## config.mk

```make
export PLATFORM = ihp-sg13g2
export DESIGN_NAME = store_dispatch_unit
export DESIGN_NICKNAME = d
export VERILOG_FILES = /design/src/rtl/store_unit_pkg.sv /design/src/rtl/uncached_store_queue.sv /design/src/rtl/store_dispatch_unit.sv
export SDC_FILE = /design/constraint.sdc
export NUM_CORES = 1
export LEC_CHECK = 0
export ABC_AREA = 1
export BUFFER_PORTS_ARGS = -buffer_cell sg13g2_buf_2
export CELL_PAD_IN_SITES_DETAIL_PLACEMENT = 1
export CELL_PAD_IN_SITES_GLOBAL_PLACEMENT = 1
export CORE_MARGIN = 24
export CORE_UTILIZATION = 46
export CTS_BUF_LIST = sg13g2_buf_16
export DETAILED_ROUTE_END_ITERATION = 7
export PLACE_DENSITY = 0.89
export REMOVE_ABC_BUFFERS = 1
export SETUP_SLACK_MARGIN = 0.5
export SLEW_MARGIN = 20
export SYNTH_ARGS = -nofsm -noshare
export SYNTH_HDL_FRONTEND = slang
export SYNTH_SLANG_ARGS = --single-unit
```

## constraint.sdc

```tcl
create_clock -name clk_i -period 1.6 [get_ports clk_i]
set_clock_uncertainty 0.05 [all_clocks]
set_input_delay 0.32 -clock clk_i [delete_from_list [all_inputs] [get_ports clk_i]]
set_output_delay 0.32 -clock clk_i [all_outputs]
set_load 0.01 [all_outputs]
```

## src/rtl/store_unit_pkg.sv

```systemverilog
// Shared types and the address region decode for the store dispatch unit.
// Region bounds arrive as arguments so each instance can set its own map.
package store_unit_pkg;

    typedef enum logic [1:0] {
        BYTE = 2'd0,
        HALF = 2'd1,
        WORD = 2'd2
    } store_width_t;

    typedef enum logic [1:0] {
        IDLE,
        WAIT_BUFFER,
        WAIT_QUEUE,
        WAIT_ACCEPT
    } state_t;

    typedef enum logic [1:0] {
        REGION_BOOT,
        REGION_TIMER,
        REGION_IO,
        REGION_CACHED
    } region_t;

    // Timer wins over the IO range it sits inside.
    function automatic region_t decode_region(
        input logic [63:0] address,
        input logic [63:0] boot_end,
        input logic [63:0] io_end,
        input logic [63:0] timer_start,
        input logic [63:0] timer_end
    );
        if (address < boot_end) return REGION_BOOT;
        if (address >= timer_start && address < timer_end) return REGION_TIMER;
        if (address < io_end) return REGION_IO;
        return REGION_CACHED;
    endfunction

endpackage

```

## src/rtl/uncached_store_queue.sv

```systemverilog
// Posted uncached-store FIFO; the head is offered to the memory
// controller until it reports completion, then popped.
module uncached_store_queue #(
    parameter int unsigned WIDTH = 66,
    parameter int unsigned DEPTH = 4,
    localparam int unsigned PTR_W = $clog2(DEPTH),
    localparam int unsigned CNT_W = $clog2(DEPTH + 1)
) (
    input  logic             clk,
    input  logic             rst,
    input  logic             push,
    input  logic [WIDTH-1:0] push_data,
    output logic             request,
    output logic [WIDTH-1:0] head,
    input  logic             done,
    output logic [CNT_W-1:0] count,
    output logic             full,
    output logic             empty
);

    logic [WIDTH-1:0] mem [DEPTH];
    logic [PTR_W-1:0] wr_ptr;
    logic [PTR_W-1:0] rd_ptr;
    logic             wr_en;
    logic             pop;

    assign empty   = (count == '0);
    assign full    = (count == CNT_W'(DEPTH));
    assign request = !empty;
    assign wr_en   = push && !full;
    assign pop     = request && done;
    assign head    = request ? mem[rd_ptr] : '0;

    always_ff @(posedge clk) begin
        if (wr_en) mem[wr_ptr] <= push_data;
    end

    always_ff @(posedge clk) begin
        if (rst) begin
            wr_ptr <= '0;
            rd_ptr <= '0;
            count  <= '0;
        end else begin
            if (wr_en) wr_ptr <= wr_ptr + PTR_W'(1);
            if (pop) rd_ptr <= rd_ptr + PTR_W'(1);
            count <= count + CNT_W'(wr_en) - CNT_W'(pop);
        end
    end

endmodule

```

## src/rtl/store_dispatch_unit.sv

```systemverilog
// Routes stores to the store buffer, the posted IO queue or the timer.
// Define STU_MISALIGN_CHECK_EN to fault misaligned HALF/WORD stores.
module store_dispatch_unit
    import store_unit_pkg::*;
#(
    parameter int unsigned DATA_WIDTH = 32,
    parameter int unsigned ADDR_WIDTH = 32,
    parameter int unsigned IO_DEPTH = 4,
    parameter logic [ADDR_WIDTH-1:0] BOOT_END = 32'h0000_1000,
    parameter logic [ADDR_WIDTH-1:0] IO_END = 32'h0001_0000,
    parameter logic [ADDR_WIDTH-1:0] TIMER_START = 32'h0000_F000,
    parameter logic [ADDR_WIDTH-1:0] TIMER_END = 32'h0000_F010,
    localparam int unsigned CNT_W = $clog2(IO_DEPTH + 1),
    localparam int unsigned PKT_W = DATA_WIDTH + ADDR_WIDTH + 2
) (
    input  logic                  clk_i,
    input  logic                  rst_i,
    input  logic                  valid_i,
    output logic                  ready_o,
    input  logic [DATA_WIDTH-1:0] store_data_i,
    input  logic [ADDR_WIDTH-1:0] store_address_i,
    input  logic [1:0]            operation_i,
    output logic                  buf_push_o,
    output logic [PKT_W-1:0]      buf_packet_o,
    input  logic                  buf_full_i,
    output logic                  mem_request_o,
    output logic [DATA_WIDTH-1:0] mem_data_o,
    output logic [ADDR_WIDTH-1:0] mem_address_o,
    output logic [1:0]            mem_width_o,
    input  logic                  mem_done_i,
    output logic                  timer_write_o,
    output logic                  data_valid_o,
    input  logic                  data_accepted_i,
    output logic                  illegal_access_o,
    output logic                  misaligned_o,
    output logic                  cachable_o,
    output logic [CNT_W-1:0]      io_pending_o,
    output logic                  idle_o
);

    typedef struct packed {
        logic [DATA_WIDTH-1:0] data;
        logic [ADDR_WIDTH-1:0] address;
        store_width_t          width;
    } packet_t;

    state_t  state, next_state;
    region_t region;
    packet_t in_pkt, held_pkt, out_pkt, head_pkt;
    logic    misaligned, accept, enq, q_full, q_empty;
    logic    illegal_q, misaligned_q, cachable_q;

    assign in_pkt = '{
        data:    store_data_i,
        address: store_address_i,
        width:   store_width_t'(operation_i)
    };
    assign region = decode_region(64'(store_address_i), 64'(BOOT_END),
                                  64'(IO_END), 64'(TIMER_START), 64'(TIMER_END));
    assign accept = valid_i && ready_o;

`ifdef STU_MISALIGN_CHECK_EN
    always_comb begin
        misaligned = 1'b0;
        case (store_width_t'(operation_i))
            HALF:    misaligned = store_address_i[0];
            WORD:    misaligned = |store_address_i[1:0];
            default: misaligned = 1'b0;
        endcase
    end
`else
    assign misaligned = 1'b0;
`endif

    always_ff @(posedge clk_i) begin
        if (rst_i) state <= IDLE;
        else       state <= next_state;
    end

    always_comb begin
        next_state = state;
        unique case (state)
            IDLE: begin
                if (valid_i) begin
                    if (region == REGION_BOOT || misaligned) next_state = WAIT_ACCEPT;
                    else if (region == REGION_TIMER)          next_state = WAIT_ACCEPT;
                    else if (region == REGION_IO)             next_state = q_full ? WAIT_QUEUE : WAIT_ACCEPT;
                    else                                      next_state = buf_full_i ? WAIT_BUFFER : WAIT_ACCEPT;
                end
            end
            WAIT_BUFFER: if (!buf_full_i) next_state = WAIT_ACCEPT;
            WAIT_QUEUE:  if (!q_full) next_state = WAIT_ACCEPT;
            WAIT_ACCEPT: if (data_accepted_i) next_state = IDLE;
            default:     next_state = IDLE;
        endcase
    end

    // In IDLE the side effect uses the live inputs; later states replay the held copy.
    always_comb begin
        ready_o       = 1'b0;
        buf_push_o    = 1'b0;
        timer_write_o = 1'b0;
        enq           = 1'b0;
        data_valid_o  = 1'b0;
        out_pkt       = held_pkt;
        unique case (state)
            IDLE: begin
                ready_o = 1'b1;
                out_pkt = in_pkt;
                if (valid_i && region != REGION_BOOT && !misaligned) begin
                    timer_write_o = (region == REGION_TIMER);
                    enq           = (region == REGION_IO) && !q_full;
                    buf_push_o    = (region == REGION_CACHED) && !buf_full_i;
                end
            end
            WAIT_BUFFER: buf_push_o = !buf_full_i;
            WAIT_QUEUE:  enq = !q_full;
            WAIT_ACCEPT: data_valid_o = 1'b1;
            default: ;
        endcase
    end

    always_ff @(posedge clk_i) begin
        if (rst_i) begin
            held_pkt     <= '0;
            illegal_q    <= 1'b0;
            misaligned_q <= 1'b0;
            cachable_q   <= 1'b0;
        end else if (accept) begin
            held_pkt     <= in_pkt;
            illegal_q    <= (region == REGION_BOOT);
            misaligned_q <= (region != REGION_BOOT) && misaligned;
            cachable_q   <= (region == REGION_CACHED) && !misaligned;
        end
    end

    uncached_store_queue #(
        .WIDTH (PKT_W),
        .DEPTH (IO_DEPTH)
    ) u_queue (
        .clk       (clk_i),
        .rst       (rst_i),
        .push      (enq),
        .push_data (out_pkt),
        .request   (mem_request_o),
        .head      (head_pkt),
        .done      (mem_done_i),
        .count     (io_pending_o),
        .full      (q_full),
        .empty     (q_empty)
    );

    assign buf_packet_o     = buf_push_o ? out_pkt : '0;
    assign mem_data_o       = head_pkt.data;
    assign mem_address_o    = head_pkt.address;
    assign mem_width_o      = head_pkt.width;
    assign illegal_access_o = data_valid_o && illegal_q;
    assign misaligned_o     = data_valid_o && misaligned_q;
    assign cachable_o       = cachable_q;
    assign idle_o           = (state == IDLE) && q_empty;

endmodule

```

==> results.ini, run 1 <==
[placement]
portBuffers = 214
place.detailed.hpwl_um = 63700
worst_slack_at_placement_ns = -0.392
gp_congestion = 0.549

[synth]
synth_compound_gate_area_share_pct = 23.8
post_synth_mux_area_share_pct = 0
synth_cell_type_count = 30
yosys_warnings = 1
synth_comb_area_leader = compound AO/OA/AOI/OAI gates
synth_largest_type_area_fraction_pct = 52.7
syn_avg_cell_area_sq_um = 15.4
netlist_area_sq_um = 31900
synth_top_cells_by_area = sg13g2_dfrbpq_1 (53%), sg13g2_a21oi_1 (12%), sg13g2_o21ai_1 (9.8%)
syn-instance-count = 2076
yosys.area_share.simple_pct = 11.5
synth.yosys.seq_area_share_pct = 52.7
synth_xor_area_share_pct = 0.0910
ys.flop_type = sg13g2_dfrbpq_1
post_synthesis_sequential_element_count = 343
synth_area_leader_cell = sg13g2_dfrbpq_1

[worst_setup_path]
cp_max_fo = 3
crit_path_launch_type = flop
worst_r2r_endpoint = cachable_o$_SDFFE_PP0P_
critPathRequiredTime_ns = 1.71
worst-r2r-cell-count = 24
timing.critical_path.to_type = flop
rrSetupSlack_ns = -0.52
setup.worst_path.class = reg2reg
worst-endpoint-arrival_ns = 2.23
worstSetupStartpoint = state[0]$_SDFFE_PP0P_
crit-reg2reg-launch = state[0]$_SDFFE_PP0P_

[floorplanning]
floorplan.initialDensity_pct = 46.5
standard_cell_core_area_sq_um = 68600
tapCellCount = 0
die_height_um = 311
row_count = 69
die_w_um = 311
floorplan.io_pins = 216
floorplan.die_area_sq_um = 96900

[global_route]
grt_antenna_before_repair = 1
groute.usage.overall_pct = 13.5
first_pass_grt_wire_length_um = 152000
largest_net_degree_at_the_start_of_global_routing = 9
overflow = 0
first_global_vias = 18900

[finish]
diodes = 0
fillerInstances = 4088
final_net_count = 3166
drive_gt1_share_pct = 35.7
syn2layout_area_growth_pct = 58.3

[timing]
final-setup-viol-count = 456
fin_worst_hold_slack_ns = 0.200
finalCritPeriodShare_pct = 133
post-route-min-period_ns = 2.12
number_of_pins_exceeding_their_max_slew_limit_in_the_final_report = 0
clock.fmax_mhz = 472
tightest_slew_ns = 0.458
slew_headroom_pct = 81.7
postLayoutSetupSlackWorst_ns = -0.520
grt_setup_unrepaired = true
drv_fanout = 0
final-hold-violation-count = 0

[worst_hold_path]
sink_of_the_worst_hold_path = held_pkt[64]$_SDFFE_PP0P_
whs_path_depth = 3
hp-class = in2reg
hold_start = store_data_i[30]

[drt]
detailroute.wirelength.metal3_um = 46800
wl_per_cell_um = 43.1
dr_wl_metal4_um = 17100
totalWireLength_um = 134000
route.layer.metal2.wl_um = 69700
drt_iter0_markers = 2375
via_count = 21200
drt_drc_violations_left = 0
drt.antenna.violating_nets = 0
route.detailed.vias_per_inst = 6.85
drt-pass1-iter-count = 5

[clock_network]
cts_hold_buffers = 0
clock-root-buffer = sg13g2_buf_16
cts_tree = done
clock_tree.htree_level_count = 3
cts_buffer_depth = 3
clock_pin_slew_worst_setup_and_hold_paths_ns = 0.03
cts_buffers = 52
clock-sinks = 343
clk-insertion-delay-late_ns = 0.30

[flow_run]
maxCapViolCount = 0

[power]
power.ir.vdd_worst_uv = 28500
p_leak_nw = 1290
powerDensity_nw_per_um2 = 846

[status]
run_status = finished with violations
violated_checks = negative setup slack

==> cell usage after synthesis (7+ instances only) <==
| cell | number |
|---|---|
| sg13g2_o21ai_1 | 343 |
| sg13g2_buf_2 | 13 |
| sg13g2_buf_16 | 11 |
| sg13g2_dfrbpq_1 | 343 |
| sg13g2_nand2_2 | 27 |
| sg13g2_a21oi_1 | 410 |
| sg13g2_nor2_1 | 261 |
| sg13g2_buf_1 | 94 |
| sg13g2_nor2_2 | 24 |
| sg13g2_buf_4 | 7 |
| sg13g2_buf_8 | 33 |
| sg13g2_a21oi_2 | 50 |
| sg13g2_nand2_1 | 132 |
| sg13g2_inv_1 | 293 |
==> registers in the layout, indices dropped and copies added, names as in the netlist, named ones only <==
| name | count |
|---|---|
| u_queue.count | 3 |
| u_queue.rd_ptr | 2 |
| cachable_o | 1 |
| u_queue.wr_ptr | 2 |
| state | 2 |
| u_queue.mem | 264 |
| illegal_q | 1 |
| held_pkt | 66 |
==> placed cells by master, fill, tap and decap left out, drive strengths merged, types with 2 or more instances in the layout <==
| cell type | netlist | routed |
|---|---|---|
| a21oi | 460 | 460 |
| a22oi | 2 | 2 |
| buf | 158 | 837 |
| dfrbpq | 343 | 343 |
| inv | 295 | 296 |
| nand2 | 159 | 159 |
| nand2b | 2 | 2 |
| nand3 | 6 | 6 |
| nand4 | 2 | 2 |
| nor2 | 285 | 285 |
| nor2b | 7 | 7 |
| nor3 | 8 | 8 |
| o21ai | 343 | 343 |
| tiehi | 1 | 343 |
==> how the worst max path moves through the flow <==
stage,end,slack (ns),cells after the start
4_1_cts,buf_packet_o[46],-0.25,12
2_1_floorplan,u_queue.mem[2][0]$_DFFE_PP_,-2.83,9
3_5_place_dp,buf_packet_o[32],-0.39,14
3_3_place_gp,buf_packet_o[39],-0.25,14
5_1_grt,cachable_o$_SDFFE_PP0P_,-0.56,24
6_report,cachable_o$_SDFFE_PP0P_,-0.52,24
==> per-stage QoR <==
step	TNS, ns	utilization (%)	total power, mW	cell area [sq um]	std cells
3_3_place_gp	-54.46	56.3	26.1	38600	2868
4_1_cts	-25.02	65.0	37.3	44600	2988
5_1_grt	-145.80	73.6	44.1	50500	3098
2_1_floorplan	-1166.78	-	21.1	32200	2260
3_5_place_dp	-107.08	56.3	26.7	38700	2869
6_report	-121.26	73.6	42.7	50500	3098
==> logic make-up (layout without fill, tap and decap cells) <==
family / count (synthesis) / count (layout)
AOI/OAI and AO/OA: 805 / 805
xor gates and xnor gates: 2 / 2
buffers and inverters: 453 / 1133
DFF: 343 / 343
other: 2 / 344
and+or+nand+nor: 471 / 471
==> routing by layer <==
| layer | track usage, % | part of all wire (%) |
|---|---|---|
| Metal5 | 0 | 0.037 |
| Metal4 | 1.49 | 13 |
| Metal3 | 17.8 | 35 |
| Metal2 | 36.9 | 52 |
==> area by class of cell <==
cell class | instances | area [sq um] | share of cell area [%]
Clock buffer | 57 | 2590 | 5.12
Clock inverter | 1 | 5.44 | 0.0108
Inverter | 295 | 1650 | 3.27
Multi-Input combinational cell | 1278 | 13000 | 25.8
Sequential cell | 343 | 16800 | 33.3
Tie cell | 344 | 2500 | 4.94
Timing Repair Buffer | 780 | 13900 | 27.6
==> worst max-delay path, cell delays in order (launching register included) <==
cell and delay [ns]:
sg13g2_dfrbpq_2 0.19, sg13g2_nor2_2 0.08, sg13g2_inv_2 0.05, sg13g2_nor2_2 0.11, sg13g2_inv_2 0.06, sg13g2_nor2_2 0.08, sg13g2_inv_2 0.04, sg13g2_buf_1 0.09
sg13g2_buf_1 0.07, sg13g2_buf_1 0.06, sg13g2_buf_1 0.07, sg13g2_buf_1 0.06, sg13g2_buf_1 0.07, sg13g2_buf_1 0.09, sg13g2_buf_1 0.08, sg13g2_buf_1 0.07
sg13g2_buf_2 0.07, sg13g2_buf_1 0.07, sg13g2_buf_1 0.07, sg13g2_buf_1 0.06, sg13g2_buf_2 0.07, sg13g2_buf_1 0.06, sg13g2_buf_1 0.07, sg13g2_buf_2 0.08
sg13g2_a21oi_2 0.09
==> repair_timing <==
item	in CTS	in global routing
resized for setup	419	544
pin swaps	57	40
endpoints found under the setup margin	482	485
setup buffers	61	110
==> where the power goes <==
part,switching [mW],internal (mW)
combinational,10.3,8.06
clock,3.04,5.19
sequential,1.10,15.1
Power figures use the tool's default switching activity.
==> run 2, diff against run 1 <==
CORE_UTILIZATION = 42   (was 46)
PLACE_DENSITY = 0.83   (was 0.89)
TNS_END_PERCENT = 50   (was not set)
==> results.ini, run 2 (synthesis results as in run 1) <==
[timing]
finalCritPeriodShare_pct = 131  ; was 133%
final-hold-violation-count = 0  ; unchanged
post-route-min-period_ns = 2.10  ; was 2.12 ns
drv_fanout = 0  ; unchanged
number_of_pins_exceeding_their_max_slew_limit_in_the_final_report = 0  ; unchanged
postLayoutSetupSlackWorst_ns = -0.500  ; was -0.520 ns
final-setup-viol-count = 402  ; was 456
fin_worst_hold_slack_ns = 0.173  ; was 0.200 ns
slew_headroom_pct = 84.5  ; was 81.7%
clock.fmax_mhz = 476  ; was 472 MHz
tightest_slew_ns = 0.390  ; was 0.458 ns
grt_setup_unrepaired = true  ; unchanged

[clock_network]
clk-insertion-delay-late_ns = 0.29  ; was 0.30 ns
clock_pin_slew_worst_setup_and_hold_paths_ns = 0.03  ; about the same
clock-sinks = 343  ; unchanged
cts_hold_buffers = 0  ; unchanged
cts_buffer_depth = 3  ; unchanged
clock_tree.htree_level_count = 3  ; unchanged
cts_buffers = 52  ; unchanged
cts_tree = done  ; unchanged
clock-root-buffer = sg13g2_buf_16  ; unchanged

[worst_setup_path]
worst-r2r-cell-count = 15  ; was 24
cp_max_fo = 2  ; was 3
crit_path_frequent_cell = sg13g2_buf_2  ; was sg13g2_buf_1
critical_path_buf_inv_count = 20  ; unchanged
crit_path_top_delay_cell = sg13g2_nand2_2  ; was sg13g2_dfrbpq_2
critPathRequiredTime_ns = 1.71  ; about the same
worst_r2r_endpoint = u_queue.mem[2][61]$_DFFE_PP_  ; was cachable_o$_SDFFE_PP0P_
crit_path_launch_type = input pin  ; was flop
setup.worst_path.class = in2reg  ; was reg2reg
worst-endpoint-arrival_ns = 2.21  ; was 2.23 ns
timing.critical_path.to_type = flop  ; unchanged
cpPeakStageDelay_ns = 0.11  ; was 0.19 ns
crit-reg2reg-launch = state[1]$_SDFFE_PP0P_  ; was state[0]$_SDFFE_PP0P_
cp_top_family = buffers and inverters  ; unchanged
rrSetupSlack_ns = -0.24  ; was -0.52 ns

[drt]
wl_per_cell_um = 36.7  ; was 43.1 um
drt-pass1-iter-count = 5  ; unchanged
drt_drc_violations_left = 0  ; unchanged
drt_iter0_markers = 1680  ; was 2375
dr_wl_metal4_um = 8180  ; was 17100 um
route.layer.metal2.wl_um = 64100  ; was 69700 um
route.detailed.vias_per_inst = 6.25  ; was 6.85
totalWireLength_um = 112000  ; was 134000 um
detailroute.wirelength.metal3_um = 39900  ; was 46800 um
via_count = 19100  ; was 21200
drt.antenna.violating_nets = 0  ; unchanged

[finish]
most-common-layout-cells = sg13g2_o21ai_1 (343), sg13g2_tiehi (343), sg13g2_dfrbpq_1 (338)  ; was sg13g2_o21ai_1 (343), sg13g2_tiehi (343), sg13g2_dfrbpq_1 (336)
syn2layout_area_growth_pct = 56.3  ; was 58.3%
largest_reg_flops = 264  ; unchanged
multiInputGateArea_sq_um = 13200  ; was 13000 sq um
drive_gt1_share_pct = 37.4  ; was 35.7%
seqCellArea_sq_um = 16800  ; about the same
fillerInstances = 4650  ; was 4088
final_net_count = 3125  ; was 3166
diodes = 0  ; unchanged
top_regs = u_queue.mem x264, held_pkt x66, u_queue.count x3  ; unchanged
max_flop_register = u_queue.mem  ; unchanged
fin_util_pct = 66.5  ; was 73.6%

[global_route]
first_pass_grt_wire_length_um = 141000  ; was 152000 um
groute.usage.overall_pct = 11.5  ; was 13.5%
overflow = 0  ; unchanged
grt_antenna_before_repair = 0  ; was 1
largest_net_degree_at_the_start_of_global_routing = 9  ; unchanged
first_global_vias = 18300  ; was 18900

[floorplanning]
floorplan.initialDensity_pct = 42.5  ; was 46.5%
die_w_um = 324  ; was 311 um
die_height_um = 324  ; was 311 um
floorplan.io_pins = 216  ; unchanged
tapCellCount = 0  ; unchanged
floorplan.die_area_sq_um = 105000  ; was 96900 sq um
standard_cell_core_area_sq_um = 75000  ; was 68600 sq um
row_count = 72  ; was 69

[worst_hold_path]
hold_start = rst_i  ; was store_data_i[30]
whs_path_depth = 2  ; was 3
hp-class = in2reg  ; unchanged
sink_of_the_worst_hold_path = cachable_o$_SDFFE_PP0P_  ; was held_pkt[64]$_SDFFE_PP0P_

[flow_run]
maxCapViolCount = 0  ; unchanged

[power]
power.ir.vdd_worst_uv = 18800  ; was 28500 uV
p_leak_nw = 1730  ; was 1290 nW
powerDensity_nw_per_um2 = 821  ; was 846 nW/um^2

[placement]
portBuffers = 214  ; unchanged
place.detailed.hpwl_um = 62700  ; was 63700 um
gp_congestion = 0.540  ; was 0.549
worst_slack_at_placement_ns = -0.646  ; was -0.392 ns

[status]
run_status = finished with violations  ; unchanged
violated_checks = negative setup slack  ; unchanged

run 2: routing by layer:
| layer | track usage [%] | vias to the layer above | part of all wire, % |
|---|---|---|---|
| Metal1 | - | 8665 | - |
| Metal2 | 32.0 | 9516 | 57 |
| Metal3 | 15.5 | 933 | 36 |
| Metal4 | 0.538 | 7 | 7.3 |
| Metal5 | 0 | - | 0.044 |
run 2: cell type report:
class                           count  area share, %
Multi-Input combinational cell   1278           26.6
Timing Repair Buffer              739           26.2
Clock inverter                      1         0.0109
Sequential cell                   343           33.7
Inverter                          295           3.28
Tie cell                          344           5.01
Clock buffer                       57           5.19
run 2: metrics by stage:
stage | cell area (sq um) | total power, mW | instances | setup TNS (ns)
2_1_floorplan | 32200 | 21.1 | 2260 | -1166.78
3_3_place_gp | 38900 | 26.2 | 2889 | -113.60
3_5_place_dp | 38900 | 26.8 | 2890 | -135.67
4_1_cts | 45400 | 37.7 | 3007 | -49.94
5_1_grt | 49900 | 42.5 | 3057 | -141.62
6_report | 49900 | 40.9 | 3057 | -106.83
run 2: repair_timing:
| action | in CTS | in global routing |
|---|---|---|
| setup buffers | 59 | 50 |
| resized for setup | 471 | 479 |
| pin swaps | 99 | 14 |
| endpoints found under the setup margin | 482 | 484 |
run 2: report_power, final:
part,total (mW),switching (mW),internal (mW)
sequential,16.1,0.988,15.1
clock,8.12,2.93,5.18
combinational,16.7,9.35,7.36
total,40.9,13.3,27.6
run 2: worst max path at each step:
stage	to	from	slack, ns	depth (start not counted)
4_1_cts	buf_packet_o[57]	store_address_i[19]	-0.25	16
2_1_floorplan	u_queue.mem[2][0]$_DFFE_PP_	state[1]$_SDFFE_PP0P_	-2.83	9
3_3_place_gp	buf_packet_o[53]	store_address_i[18]	-0.40	15
6_report	illegal_q$_SDFFE_PP0P_	store_address_i[18]	-0.50	26
5_1_grt	illegal_q$_SDFFE_PP0P_	store_address_i[18]	-0.57	26
3_5_place_dp	u_queue.mem[2][14]$_DFFE_PP_	store_address_i[18]	-0.65	17
==> run 3, diff against run 2 <==
clock period = 2.33 ns   (was 1.6 ns; I/O delays follow)
==> results.ini, run 3 (synthesis results as in run 1) <==
[status]
run_status = finished, final reports clean  ; was finished with violations

[drt]
route.detailed.vias_per_inst = 5.58  ; was 6.25
drt.antenna.violating_nets = 0  ; unchanged
drt_drc_violations_left = 0  ; unchanged
totalWireLength_um = 80800  ; was 112000 um
drt_iter0_markers = 792  ; was 1680
wl_per_cell_um = 28.3  ; was 36.7 um
drt-pass1-iter-count = 4  ; was 5
via_count = 15900  ; was 19100

[timing]
number_of_pins_exceeding_their_max_slew_limit_in_the_final_report = 0  ; unchanged
tightest_slew_ns = 0.467  ; was 0.390 ns
drv_fanout = 0  ; unchanged
grt_setup_unrepaired = true  ; unchanged
post-route-min-period_ns = 2.13
clock.fmax_mhz = 469
final-hold-violation-count = 0  ; unchanged
finalCritPeriodShare_pct = 91.4
slew_headroom_pct = 81.4  ; was 84.5%
final-setup-viol-count = 0  ; was 402

[global_route]
first_pass_grt_wire_length_um = 121000  ; was 141000 um
overflow = 0  ; unchanged
largest_net_degree_at_the_start_of_global_routing = 9  ; unchanged
groute.usage.overall_pct = 9.79  ; was 11.5%
first_global_vias = 16700  ; was 18300
grt_antenna_before_repair = 0  ; unchanged

[floorplanning]
row_count = 72  ; unchanged
die_w_um = 324  ; unchanged
tapCellCount = 0  ; unchanged
floorplan.io_pins = 216  ; unchanged
floorplan.initialDensity_pct = 42.5  ; unchanged
die_height_um = 324  ; unchanged
standard_cell_core_area_sq_um = 75000  ; unchanged
floorplan.die_area_sq_um = 105000  ; unchanged

[finish]
final_net_count = 2923  ; was 3125
largest_reg_flops = 264  ; unchanged
finish.instance_area_sq_um = 41600  ; was 49900 sq um
multiInputGateArea_sq_um = 11700  ; was 13200 sq um
diodes = 0  ; unchanged
max_flop_register = u_queue.mem  ; unchanged
top_regs = u_queue.mem x264, held_pkt x66, u_queue.count x3  ; unchanged
fillerInstances = 5129  ; was 4650
fin_util_pct = 55.4  ; was 66.5%
syn2layout_area_growth_pct = 30.3  ; was 56.3%
drive_gt1_share_pct = 23.4  ; was 37.4%
most_frequent_standard_cell_in_the_layout_excluding_fill_and_tap_cells = sg13g2_a21oi_1
most-common-layout-cells = sg13g2_a21oi_1 (352), sg13g2_o21ai_1 (343), sg13g2_tiehi (343)  ; was sg13g2_o21ai_1 (343), sg13g2_tiehi (343), sg13g2_dfrbpq_1 (338)
seqCellArea_sq_um = 16800  ; about the same

[worst_setup_path]
rrSetupSlack_ns = 0.48  ; was -0.24 ns
crit-reg2reg-launch = u_queue.count[0]$_SDFF_PP0_  ; was state[1]$_SDFFE_PP0P_
critPathRequiredTime_ns = 1.81  ; was 1.71 ns
worst-r2r-cell-count = 14  ; was 15
worst-endpoint-arrival_ns = 1.61  ; was 2.21 ns
worstSetupStartpoint = store_address_i[16]  ; was store_address_i[18]
setup.worst_path.class = in2out  ; was in2reg
cp_max_fo = 3  ; was 2
crit_path_launch_type = input pin  ; unchanged
timing.critical_path.to_type = output port  ; was flop
cp-endpoint = buf_push_o  ; was illegal_q$_SDFFE_PP0P_
worst_r2r_endpoint = u_queue.count[2]$_SDFF_PP0_  ; was u_queue.mem[2][61]$_DFFE_PP_

[placement]
place.detailed.hpwl_um = 60100  ; was 62700 um
portBuffers = 214  ; unchanged
placement.cell_area_sq_um = 36900  ; was 38900 sq um
gp_congestion = 0.531  ; was 0.540

[clock_network]
cts_buffers = 52  ; unchanged
clock-root-buffer = sg13g2_buf_16  ; unchanged
cts_buffer_depth = 3  ; unchanged
clk-insertion-delay-late_ns = 0.28  ; was 0.29 ns
clock-sinks = 343  ; unchanged
cts_tree = done  ; unchanged
clock_tree.htree_level_count = 3  ; unchanged
clock_pin_slew_worst_setup_and_hold_paths_ns = 0.02  ; was 0.03 ns

[power]
p_leak_nw = 2080  ; was 1730 nW
powerDensity_nw_per_um2 = 583  ; was 821 nW/um^2
power.ir.vdd_worst_uv = 9600  ; was 18800 uV

[worst_hold_path]
hp-class = reg2reg  ; was in2reg
hold_start = held_pkt[37]$_SDFFE_PP0P_  ; was rst_i

[flow_run]
maxCapViolCount = 0  ; unchanged

[run 3: cell count changes in the layout (fill, tap and decap cells not counted), sizes merged]
cell  previous run  this run
buf            796       594
[run 3: power breakdown]
group	total, mW	internal, mW	switching (mW)
Combinational	8.00	3.09	4.92
Sequential	10.8	10.4	0.492
Clock	5.39	3.56	1.83
Total	24.2	17.0	7.24
[run 3: repair_timing]
item                                   in CTS  in global routing
setup endpoints to repair                 370                409
hold buffers                                0                  0
endpoints found under the hold margin       0                  0
setup buffers                              34                 19
gates resized for setup                   240                 71
pin swaps                                  27                 14
[run 3: area by class of cell]
| class | instances | share of cell area [%] |
|---|---|---|
| Clock buffer | 57 | 6.22 |
| Inverter | 295 | 3.95 |
| Clock inverter | 1 | 0.0131 |
| Timing Repair Buffer | 537 | 15.2 |
| Tie cell | 344 | 6.01 |
| Multi-Input combinational cell | 1278 | 28.2 |
| Sequential cell | 343 | 40.5 |
[run 3: metrics by stage]
stage / TNS, ns / setup slack (ns) / std cells / total power, mW / hold slack, ns
4_1_cts: 0 / 0.194 / 2836 / 24.1 / 0.237
2_1_floorplan: -840.69 / -2.10 / 2260 / 14.5 / 0.219
6_report: 0 / 0.200 / 2855 / 24.2 / 0.240
5_1_grt: 0 / 0.0620 / 2855 / 25.5 / 0.245
3_3_place_gp: 0 / 0.0241 / 2744 / 17.4 / 0.226
3_5_place_dp: -0.0825 / -0.0504 / 2744 / 17.8 / 0.231
[run 3: critical path: stages]
cell	delay [ns]
sg13g2_buf_8	0.06
sg13g2_nor2_2	0.06
sg13g2_nand2_2	0.08
sg13g2_buf_2	0.10
sg13g2_nor2_2	0.07
sg13g2_nand2_2	0.09
sg13g2_inv_2	0.06
sg13g2_nor2_2	0.04
sg13g2_inv_2	0.03
sg13g2_a21oi_2	0.07
sg13g2_buf_1	0.08
sg13g2_buf_1	0.06
sg13g2_buf_1	0.07
sg13g2_buf_1	0.07
sg13g2_buf_1	0.06
sg13g2_buf_1	0.06
sg13g2_buf_2	0.08
[run 3: worst min-delay path by stage]
stage | endpoint | cells past startpoint
after floorplan | held_pkt[12]$_SDFFE_PP0P_ | 2
after global placement | held_pkt[9]$_SDFFE_PP0P_ | 2
after detailed placement | held_pkt[8]$_SDFFE_PP0P_ | 2
after CTS | cachable_o$_SDFFE_PP0P_ | 2
after global routing | illegal_q$_SDFFE_PP0P_ | 2
final | held_pkt[37]$_SDFFE_PP0P_ | 2
[run 3: layer usage]
metal   part of all wire, %  vias to the layer above  wire [um]  GRT usage (%)
Metal5                    0                        -          0              0
Metal4                  2.5                        0       2010          0.310
Metal3                   40                      267      32600           14.3
Metal2                   57                     7427      46300           25.7
Metal1                    -                     8244          -              -
